[config.mk]
export PLATFORM = ihp-sg13g2
export DESIGN_NAME = switch_control_xy
export DESIGN_NICKNAME = d
export VERILOG_FILES = /design/src/rtl/switch_control_xy.sv
export SDC_FILE = /design/constraint.sdc
export NUM_CORES = 1
export LEC_CHECK = 0
export ABC_AREA = 0
export BUFFER_PORTS_ARGS = -buffer_cell sg13g2_buf_2
export CAP_MARGIN = 20
export CORE_MARGIN = 35
export CORE_UTILIZATION = 46
export DETAILED_ROUTE_END_ITERATION = 6
export PLACE_DENSITY = 0.75
export SETUP_SLACK_MARGIN = 0.3
export SYNTH_ARGS = -nofsm -noshare
export SYNTH_HDL_FRONTEND = slang
export SYNTH_SLANG_ARGS = --single-unit
[constraint.sdc]
create_clock -name clock -period 2.55 [get_ports clock]
set_input_delay 0.51 -clock clock [delete_from_list [all_inputs] [get_ports clock]]
set_output_delay 0.51 -clock clock [all_outputs]
set_load 0.02 [all_outputs]
[src/rtl/switch_control_xy.sv]
// Routing/arbitration controller for one Phoenix router: round-robin header arbitration,
// XY routing (west-first adaptive when SWITCH_CONTROL_WEST_FIRST_EN is defined), crossbar allocation.
//
// state   | meaning
// S_IDLE  | wait for any header request
// S_ARB   | round-robin pick of the requesting input
// S_ROUTE | compute output port from the header destination
// S_GRANT | allocate the output, flag a U-turn, or drop back to retry
// S_ACK   | close the one-cycle header acknowledge
module switch_control_xy #(
  parameter int FLIT_W = 16,
  parameter int ADDR_W = 4,
  parameter int XL     = 0,
  parameter int YL     = 0
) (
  input  logic                  clock,
  input  logic                  reset,
  input  logic [4:0]            h,
  input  logic [5*FLIT_W-1:0]   data,
  input  logic [4:0]            sender,
  output logic [4:0]            ack_h,
  output logic [4:0]            free,
  output logic [14:0]           mux_in,
  output logic [14:0]           mux_out,
  output logic                  route_err
);

  localparam logic [2:0] P_EAST  = 3'd0;
  localparam logic [2:0] P_WEST  = 3'd1;
  localparam logic [2:0] P_NORTH = 3'd2;
  localparam logic [2:0] P_SOUTH = 3'd3;
  localparam logic [2:0] P_LOCAL = 3'd4;

  localparam logic [ADDR_W-1:0] X_LOC = ADDR_W'(XL);
  localparam logic [ADDR_W-1:0] Y_LOC = ADDR_W'(YL);

  typedef enum logic [2:0] {S_IDLE, S_ARB, S_ROUTE, S_GRANT, S_ACK} state_t;

  state_t      state, state_n;
  logic [2:0]  rr, rr_n;
  logic [2:0]  sel, sel_n;
  logic [2:0]  dir, dir_n;
  logic [4:0]  sender_q;
  logic [4:0]  free_n;
  logic [14:0] mux_in_n, mux_out_n;
  logic [4:0]  ack_n;
  logic        err_n;

  logic [FLIT_W-1:0] hdr;
  logic [ADDR_W-1:0] dx, dy;
  logic [2:0]        route_dir;
  logic              unused_hdr_bits;

  always_comb begin
    hdr = '0;
    for (int i = 0; i < 5; i++)
      if (sel == 3'(i)) hdr = data[i*FLIT_W +: FLIT_W];
  end

  assign dx = hdr[2*ADDR_W-1:ADDR_W];
  assign dy = hdr[ADDR_W-1:0];
  assign unused_hdr_bits = ^hdr[FLIT_W-1:2*ADDR_W];

`ifdef SWITCH_CONTROL_WEST_FIRST_EN
  logic [4:0] prod, avail;
  always_comb begin
    prod      = '0;
    avail     = '0;
    route_dir = P_LOCAL;
    if (dx < X_LOC) begin
      route_dir = P_WEST;
    end else begin
      prod[P_EAST]  = (dx > X_LOC);
      prod[P_NORTH] = (dy > Y_LOC);
      prod[P_SOUTH] = (dy < Y_LOC);
      avail = prod & free;
      // Descending scan so the lowest-index candidate wins; busy-only sets still block and retry.
      for (int i = 4; i >= 0; i--) begin
        if (avail != '0) begin
          if (avail[i]) route_dir = 3'(i);
        end else if (prod[i]) begin
          route_dir = 3'(i);
        end
      end
    end
  end
`else
  always_comb begin
    if (dx > X_LOC)      route_dir = P_EAST;
    else if (dx < X_LOC) route_dir = P_WEST;
    else if (dy > Y_LOC) route_dir = P_NORTH;
    else if (dy < Y_LOC) route_dir = P_SOUTH;
    else                 route_dir = P_LOCAL;
  end
`endif

  always_ff @(posedge clock) begin
    if (!reset) begin
      state     <= S_IDLE;
      rr        <= P_LOCAL;
      sel       <= '0;
      dir       <= '0;
      sender_q  <= '0;
      free      <= 5'b11111;
      mux_in    <= '0;
      mux_out   <= '0;
      ack_h     <= '0;
      route_err <= 1'b0;
    end else begin
      state     <= state_n;
      rr        <= rr_n;
      sel       <= sel_n;
      dir       <= dir_n;
      sender_q  <= sender;
      free      <= free_n;
      mux_in    <= mux_in_n;
      mux_out   <= mux_out_n;
      ack_h     <= ack_n;
      route_err <= err_n;
    end
  end

  always_comb begin
    logic found;
    int   idx;
    state_n   = state;
    rr_n      = rr;
    sel_n     = sel;
    dir_n     = dir;
    free_n    = free;
    mux_in_n  = mux_in;
    mux_out_n = mux_out;
    ack_n     = '0;
    err_n     = 1'b0;
    found     = 1'b0;
    idx       = 0;

    case (state)
      S_IDLE: if (|h) state_n = S_ARB;
      S_ARB: begin
        for (int k = 1; k <= 5; k++) begin
          idx = (int'(rr) + k) % 5;
          if (!found && h[idx]) begin
            found = 1'b1;
            sel_n = 3'(idx);
          end
        end
        // A request withdrawn before arbitration leaves nothing to route.
        if (found) begin
          rr_n    = sel_n;
          state_n = S_ROUTE;
        end else begin
          state_n = S_IDLE;
        end
      end
      S_ROUTE: begin
        dir_n   = route_dir;
        state_n = S_GRANT;
      end
      S_GRANT: begin
        if (dir == sel && dir != P_LOCAL) begin
          err_n   = 1'b1;
          state_n = S_IDLE;
        end else if (free[dir]) begin
          free_n[dir]                     = 1'b0;
          mux_out_n[int'(dir)*3 +: 3]     = sel;
          mux_in_n[int'(sel)*3 +: 3]      = dir;
          ack_n[sel]                      = 1'b1;
          state_n                         = S_ACK;
        end else begin
          state_n = S_IDLE;
        end
      end
      S_ACK:   state_n = S_IDLE;
      default: state_n = S_IDLE;
    endcase

    // End-of-packet release runs regardless of FSM state.
    for (int i = 0; i < 5; i++)
      if (sender_q[i] && !sender[i] && mux_in[i*3 +: 3] <= P_LOCAL)
        free_n[mux_in[i*3 +: 3]] = 1'b1;
  end

endmodule

==> flow_summary.ini, run 1 <==
[final_layout]
num_antenna_cells = 0
layout.nets = 602
drive_gt1_frac = 0.190
synthToLayoutAreaGrowth_pct = 20.3
fillers = 661

[routing]
routed_via_density = 5.62
final_antenna_net_count = 0
drc_errors = 0
wl_um = 13200
metal4_length_um = 272
drt-metal2-wl_um = 6650
wl_metal3_um = 6240
wire_per_inst_um = 25.8
drt_iter0_drc = 186
num_vias = 2865
first_pass_iters = 4

[die]
core_area_sq_mm = 0.0116
tap_cells = 0
die_y_um = 179
die_w_um = 179
ios = 133
num_rows = 28
die_area_sq_mm = 0.0322
initial_core_util = 0.476

[synth]
netlist.area_leader.share = 0.409
synth_cell_types = 36
netlist_top_cells_area = dfrbpq_1, mux2_1, a21oi_1, nor2_1, nand2b_1
yosysSeqAreaShare = 0.409
yosys.area.top_type = dfrbpq_1
synth_warnings = 1
post_synth.cell_area_avg_sq_um = 14.8
ys_ff_latch = 46
syn-cell-area_sq_mm = 0.00551
syn_inst = 373

[outcome]
status = finished, final reports clean

[grt]
grt_usage = 0.0547
grt_max_degree = 9
first_global_vias = 2935
grt_overflow = 0
grt_pass1_wl_um = 19700
antenna_found_initial = 0

[hold_path]
min_path_type = reg -> reg

[timing]
period_share = 0.798
relSlewSlack = 0.879
setup_violations = 0
worst_slew_pin_slew_ns = 0.304
min_period_ns = 2.04
hold_viol_final = 0
drv_fanout = 0
setup_tns_ns = 0
drv_slew = 0
max_clock_freq_mhz = 491
rsz0062_at_grt = false
fin_skew_ns = 0.00506

[worst_setup_path]
rrSetupSlack_ns = 0.51
end_kind = flop
critPathLaunchType = flop
cp.required_ns = 2.66
crit_path_max_fanout = 7
cp.arrival_ns = 2.14
critical_path_class = reg -> reg

[job]
maxCapViolCount = 0

[clock_network]
cts_resized = 0
root_buffer = buf_4
cts_made_buffers = 9
cts.htree.levels = 3
postCtsSetupBuffers = 0
cts_tree = built
cts_buffer_depth = 2
cts_num_sinks = 46
clkTransAtPathRegs_ns = 0.04
clk_latency_ns = 0.23
hold_buffers = 0

[place]
hpwl_um = 11200
port_buffers = 81
place.gp.congestion = 0.579

[pwr]
peakVddDrop_uv = 3910
finalPower_mw = 2.16
p_leak_nw = 337
cellPowerDensity_mw_per_mm2 = 326
## area by class of cell
type | count | area (sq um) | share of cell area
inverter | 13 | 70.8 | 0.0107
clock inverter | 2 | 10.9 | 0.00164
timing repair buffer | 101 | 880 | 0.133
clock buffer | 9 | 131 | 0.0197
multi-input combinational | 282 | 2870 | 0.433
sequential | 46 | 2250 | 0.340
tie | 57 | 414 | 0.0624
## path summary, 6_finish.rpt
check / start / end / cells past startpoint
max: rr[0] / sel[0] / 9
min: free[3] / free[3] / 1
max reg2reg: rr[0] / sel[0] / 9
min reg2reg: free[3] / free[3] / 1
## metal layers
| metal | global-route usage | part of all wire | up-vias |
|---|---|---|---|
| Metal2 | 0.128 | 0.50 | 1267 |
| Metal3 | 0.0943 | 0.47 | 49 |
| Metal1 | - | - | 1545 |
| Metal5 | 0 | 0.0013 | - |
| Metal4 | 0 | 0.021 | 4 |
## synth_stat cells (all sizes together)
master / n
nand2: 23
nand3: 12
mux4: 2
nor2: 36
nor4: 11
tiehi: 1
a22oi: 15
mux2: 16
nor2b: 17
dfrbpq: 46
xnor2: 4
a221oi: 6
nand2b: 24
a21oi: 30
a21o: 2
and2: 20
inv: 13
and4: 5
or2: 13
nor3: 10
or4: 4
buf: 30
tielo: 1
and3: 6
nand4: 5
o21ai: 21
## stage by stage
step	util	setup slack, ns	hold slack, ns	cell area [sq um]	instances
2_1_floorplan	-	0.876	0.280	5910	428
3_3_place_gp	0.560	0.517	0.272	6490	499
3_5_place_dp	0.560	0.467	0.275	6490	499
4_1_cts	0.573	0.536	0.288	6630	510
5_1_grt	0.573	0.344	0.297	6630	510
6_report	0.573	0.515	0.285	6630	510
## cells in the final DEF (no fill, tap or decap), drive strengths merged
cell / Yosys / final
a21o: 2 / 2
a21oi: 30 / 30
a221oi: 6 / 6
a22oi: 15 / 15
and2: 20 / 20
and3: 6 / 6
and4: 5 / 5
buf: 30 / 110
dfrbpq: 46 / 46
inv: 13 / 15
mux2: 16 / 16
mux4: 2 / 2
nand2: 23 / 23
nand2b: 24 / 24
nand3: 12 / 12
nand4: 5 / 5
nor2: 36 / 36
nor2b: 17 / 17
nor3: 10 / 10
nor4: 11 / 11
o21ai: 21 / 21
or2: 13 / 13
or4: 4 / 4
tiehi: 1 / 46
tielo: 1 / 11
xnor2: 4 / 4
## sequential cells by signal, indices dropped and copies added, names as in the netlist
name       count
sender_q       5
mux_out        9
mux_in        10
sel            3
state          3
dir            2
rr             3
ack_h          5
free           5
route_err      1
## critical path: stages (launching register included)
cell,delay [ns]
dfrbpq_1,0.26
buf_1,0.20
mux2_1,0.22
mux2_1,0.16
a22oi_1,0.18
nand3_1,0.33
nor3_2,0.22
a221oi_1,0.14
and4_1,0.14
a21oi_1,0.07
## logic make-up after synthesis
family | share of synthesized area
buffers and inverters | 0.0675
AO/OA/AOI/OAI | 0.135
other | 0.00263
multiplexers | 0.0665
flip-flops | 0.409
XOR/XNOR | 0.0105
AND/OR/NAND/NOR | 0.309
## where the power goes
group          total [mW]  internal (mW)  switching, mW
Sequential           1.08           1.03         0.0448
Combinational       0.792          0.327          0.465
Clock               0.290          0.132          0.158
(Power assumes the default switching activity.)
==> inputs of run 2 (changes only) <==
- ABC_AREA: 0 -> 1
- CORE_UTILIZATION: 46 -> 45
- PLACE_DENSITY: 0.75 -> 0.78
- clock period: 2.55 -> 1.7 ns (I/O delays scaled with it)
==> flow_summary.ini, run 2 <==
[outcome]
status = finished with violations
violations = setup timing

[synth]
synth_common_cells = nand2_1, inv_1, dfrbpq_1
ys.flop_type = dfrbpq_1
post_synth.cell_area_avg_sq_um = 13.0
yosysSeqAreaShare = 0.434
netlist.area_leader.share = 0.434
synth_warnings = 1
netlist_top_cells_area = dfrbpq_1, nand2_1, o21ai_1, a21oi_1, inv_1
syn-cell-area_sq_mm = 0.00519
synth_most_common_cell = nand2_1
syn_inst = 401
ys_ff_latch = 46
synth_cell_types = 29
yosys.area.top_type = dfrbpq_1

[final_layout]
reg_top3 = mux_in x10, mux_out x9
largest_reg_flops = 10
synthToLayoutAreaGrowth_pct = 35.3
final_common_cell = buf_2
layout_common_cells = buf_2, buf_1, inv_1, nand2_1, tiehi
drive_gt1_frac = 0.259
num_antenna_cells = 0
top_register = mux_in
layout.nets = 695

[worst_setup_path]
cp.arrival_ns = 1.84
critical_path_class = reg -> reg
end_kind = flop
crit_path_max_fanout = 6
critPathLaunchType = flop
cp.required_ns = 1.82
rr_worst_depth = 17

[grt]
first_global_vias = 3147
grt_usage = 0.0604
antenna_found_initial = 0
grt_pass1_wl_um = 21300
grt_overflow = 0
grt_max_degree = 9

[die]
initial_core_util = 0.476
num_rows = 27
core_area_sq_mm = 0.0109
die_w_um = 177
ios = 133
die_area_sq_mm = 0.0315
die_y_um = 177
tap_cells = 0

[routing]
first_pass_iters = 4
routed_via_density = 5.53
final_antenna_net_count = 0
wire_per_inst_um = 24.7
drt-metal2-wl_um = 7370
drt_iter0_drc = 247
wl_um = 14900
wl_metal3_um = 6330
num_vias = 3337
drc_errors = 0
metal4_length_um = 1190

[timing]
period_share = 1.01
drv_fanout = 0
finalWorstSetupSlack_ns = -0.0182
drv_slew = 0
min_period_ns = 1.72
max_clock_freq_mhz = 582
worst_slew_pin_slew_ns = 0.345
hold_viol_final = 0
rsz0062_at_grt = true
setup_violations = 5
relSlewSlack = 0.862
fin_skew_ns = 0.00671

[pwr]
p_leak_nw = 276
cellPowerDensity_mw_per_mm2 = 577
peakVddDrop_uv = 12800
finalPower_mw = 4.06

[clock_network]
cts_buffer_depth = 2
cts_num_sinks = 46
cts_made_buffers = 9
root_buffer = buf_4
clkTransAtPathRegs_ns = 0.05
clk_latency_ns = 0.23
hold_buffers = 0
cts_tree = built
cts.htree.levels = 3

[place]
port_buffers = 81
pre_cts_slack_ns = -0.0152
hpwl_um = 11200
place.gp.congestion = 0.569

[job]
maxCapViolCount = 0

[hold_path]
min_path_type = in -> reg
hold-path-cell-count = 3
==> run 2: layout make-up <==
type,instances,area [sq um]
clock buffers,9,131
flip-flops and latches,46,2260
fillers,603,3900
clock inverters,2,10.9
inverters,60,341
multi-input cells,272,2540
tie cells,57,414
repair buffers,157,1330
==> run 2: path summary, 6_finish.rpt <==
kind	slack, ns	from	end
worst min-delay path	0.26	sender[2]	sender_q[2]
worst max-delay path	-0.02	rr[2]	rr[1]
worst max register to register	-0.02	rr[2]	rr[1]
worst min register to register	0.29	free[3]	free[3]
==> run 2: report_power, final <==
| part | switching (mW) | total [mW] | internal (mW) |
|---|---|---|---|
| registers | 0.0767 | 1.67 | 1.59 |
| logic | 1.17 | 1.96 | 0.789 |
| clock network | 0.228 | 0.426 | 0.198 |
| total | 1.48 | 4.06 | 2.58 |
==> run 2: critical path, stage by stage (launching register included) <==
cell and delay [ns]:
dfrbpq_2 0.23, inv_2 0.06, nor2_2 0.11, inv_2 0.07
nor2_2 0.07, inv_1 0.06, nand2_1 0.08, inv_2 0.06
a21oi_1 0.07, nand2_1 0.08, nand3_1 0.05, nor2b_2 0.13
nand2b_2 0.09, nor2_2 0.10, nor2_2 0.08, buf_1 0.08
o21ai_1 0.11, nor2_2 0.06
==> run 2: kinds of logic after synthesis <==
logic type,Yosys count,share of synthesized area
DFF,46,0.434
other,2,0.00279
xor gates and xnor gates,4,0.0112
and+or+nand+nor,192,0.318
AOI/OAI and AO/OA,76,0.136
buffers and inverters,81,0.0992
==> run 2: layer usage <==
layer | global-route usage | part of all wire
Metal5 | 0 | 0.0018
Metal4 | 0.00154 | 0.080
Metal3 | 0.0965 | 0.42
Metal2 | 0.149 | 0.49
==> run 2: stage by stage <==
step                       TNS, ns  hold slack (ns)  instance area (sq um)  std cells  utilization
after CTS                        0            0.249                   6920        589        0.633
after global routing        -0.736            0.244                   7030        603        0.643
final                      -0.0574            0.262                   7030        603        0.643
after floorplan                  0            0.325                   5600        456            -
after detailed placement   -0.0257            0.277                   6270        533        0.574
after global placement    -0.00298            0.274                   6270        533        0.574
==> run 2: what timing repair did <==
| item | in CTS | in global routing |
|---|---|---|
| pin swaps | 26 | 11 |
| gates resized for setup | 44 | 3 |
| setup buffers | 45 | 14 |
| setup endpoints to repair | 24 | 24 |
==> inputs of run 3 (changes only) <==
- GPL_TIMING_DRIVEN: unset -> 0
==> flow_summary.ini, run 3 (synthesis gave the netlist of run 2 again) <==
[outcome]
status = finished with violations
violations = setup timing

[grt]
first_global_vias = 3066
antenna_found_initial = 0
grt_pass1_wl_um = 20700
grt_usage = 0.0590
grt_overflow = 0
grt_max_degree = 9

[final_layout]
reg_top3 = mux_in x10, mux_out x9
layout.nets = 696
top_register = mux_in
design_area_sq_mm = 0.00720
synthToLayoutAreaGrowth_pct = 38.6
layout_common_cells = buf_2, buf_1, inv_1, nand2_1, tiehi
fin_cells = 604
num_antenna_cells = 0
final_common_cell = buf_2
largest_reg_flops = 10
drive_gt1_frac = 0.288

[clock_network]
cts_num_sinks = 46
clk_latency_ns = 0.22
root_buffer = buf_4
hold_buffers = 0
cts.htree.levels = 3
cts_made_buffers = 9
cts_buffer_depth = 2
cts_tree = built
clkTransAtPathRegs_ns = 0.05

[worst_setup_path]
critical_path_class = reg -> reg
slowest_delay_ns = 0.20
end_kind = flop
critPathMostFrequentCell = buf_1
rr_worst_depth = 19
critPathLaunchType = flop
worstPathCellList = buf_8 -> buf_16 -> inv_8 -> nor2_2 -> nor2_2 -> o21ai_1 -> buf_1 -> buf_1 -> buf_1 -> buf_1 -> buf_1 -> buf_1 -> buf_1 -> buf_2 -> nor2_2 -> nand3b_1 -> nand2_2 -> nand2_2 -> a21oi_2
crit_path_max_fanout = 6
cp.required_ns = 1.80
slowest_stage = dfrbpq_1
cp.arrival_ns = 1.88

[die]
num_rows = 27
core_area_sq_mm = 0.0109
ios = 133
tap_cells = 0
die_area_sq_mm = 0.0315
die_w_um = 177
die_y_um = 177
initial_core_util = 0.476

[routing]
routed.top_layer = Metal5
final_antenna_net_count = 0
routed_via_density = 5.34
num_vias = 3225
wl_metal3_um = 6470
drc_errors = 0
drt_iter0_drc = 256
first_pass_iters = 4
wl_um = 14900
drt-metal2-wl_um = 7560
metal4_length_um = 859
wire_per_inst_um = 24.7

[timing]
drv_slew = 0
finalWorstSetupSlack_ns = -0.0777
worst_slew_pin_slew_ns = 0.314
period_share = 1.05
max_clock_freq_mhz = 563
relSlewSlack = 0.875
fin_skew_ns = 0.00440
hold_viol_final = 0
min_period_ns = 1.78
setup_violations = 7
rsz0062_at_grt = true
drv_fanout = 0
whs_ns = 0.265

[place]
pre_cts_slack_ns = -0.258
placed_cells = 543
port_buffers = 80
place.gp.congestion = 0.569
placed_cell_area_sq_mm = 0.00637
hpwl_um = 11500

[hold_path]
hold-path-cell-count = 3
min_path_type = in -> reg

[pwr]
p_leak_nw = 272
cellPowerDensity_mw_per_mm2 = 569
finalPower_mw = 4.10
peakVddDrop_uv = 9510

[job]
maxCapViolCount = 0
==> run 3: cell count changes in the layout (fill, tap and decap cells not counted), moves of 3 or more <==
cell and delta:
buf_1 -6, buf_2 +3, inv_1 -4, nor2_1 -3, nor2_2 +3
==> run 3: layout make-up <==
class | instances | area (sq um)
clock buffers | 9 | 131
tie cells | 57 | 414
flip-flops and latches | 46 | 2260
clock inverters | 2 | 10.9
repair buffers | 137 | 1260
plain buffers | 21 | 189
inverters | 60 | 363
multi-input cells | 272 | 2570
fillers | 567 | 3720
==> run 3: worst paths after layout <==
check                           startpoint           to  slack [ns]
worst min-delay path             sender[2]  sender_q[2]        0.26
worst max-delay path                 rr[2]        rr[0]       -0.08
worst max register to register       rr[2]        rr[0]       -0.08
worst min register to register     free[1]      free[1]        0.28
==> run 3: per-layer routing <==
| metal | track usage | vias up |
|---|---|---|
| Metal1 | - | 1691 |
| Metal2 | 0.144 | 1401 |
| Metal3 | 0.0968 | 127 |
| Metal4 | 0 | 6 |
| Metal5 | 0 | - |
==> run 3: report_power, final <==
| group | internal [mW] | switching, mW |
|---|---|---|
| combinational | 0.841 | 1.18 |
| clock | 0.198 | 0.234 |
| sequential | 1.59 | 0.0585 |
==> run 3: repair_timing <==
action,CTS,global route
endpoints found under the hold margin,0,0
gates resized for setup,38,36
pin swaps,18,25
setup buffers,29,21
setup endpoints to repair,25,26
==> run 3: per-stage QoR <==
| stage | util | TNS [ns] |
|---|---|---|
| 3_3_place_gp | 0.579 | -0.0137 |
| 2_1_floorplan | - | 0 |
| 6_report | 0.659 | -0.347 |
| 3_5_place_dp | 0.583 | -1.60 |
| 5_1_grt | 0.659 | -1.33 |
| 4_1_cts | 0.634 | 0 |
==> run 3: critical path, delay by kind of cell, from the launching register on <==
kind                   cells  cell delay [ns]
buffers and inverters     11             0.77
and+or+nand+nor            6             0.44
AOI/OAI and AO/OA          2             0.26
DFF                        1             0.20
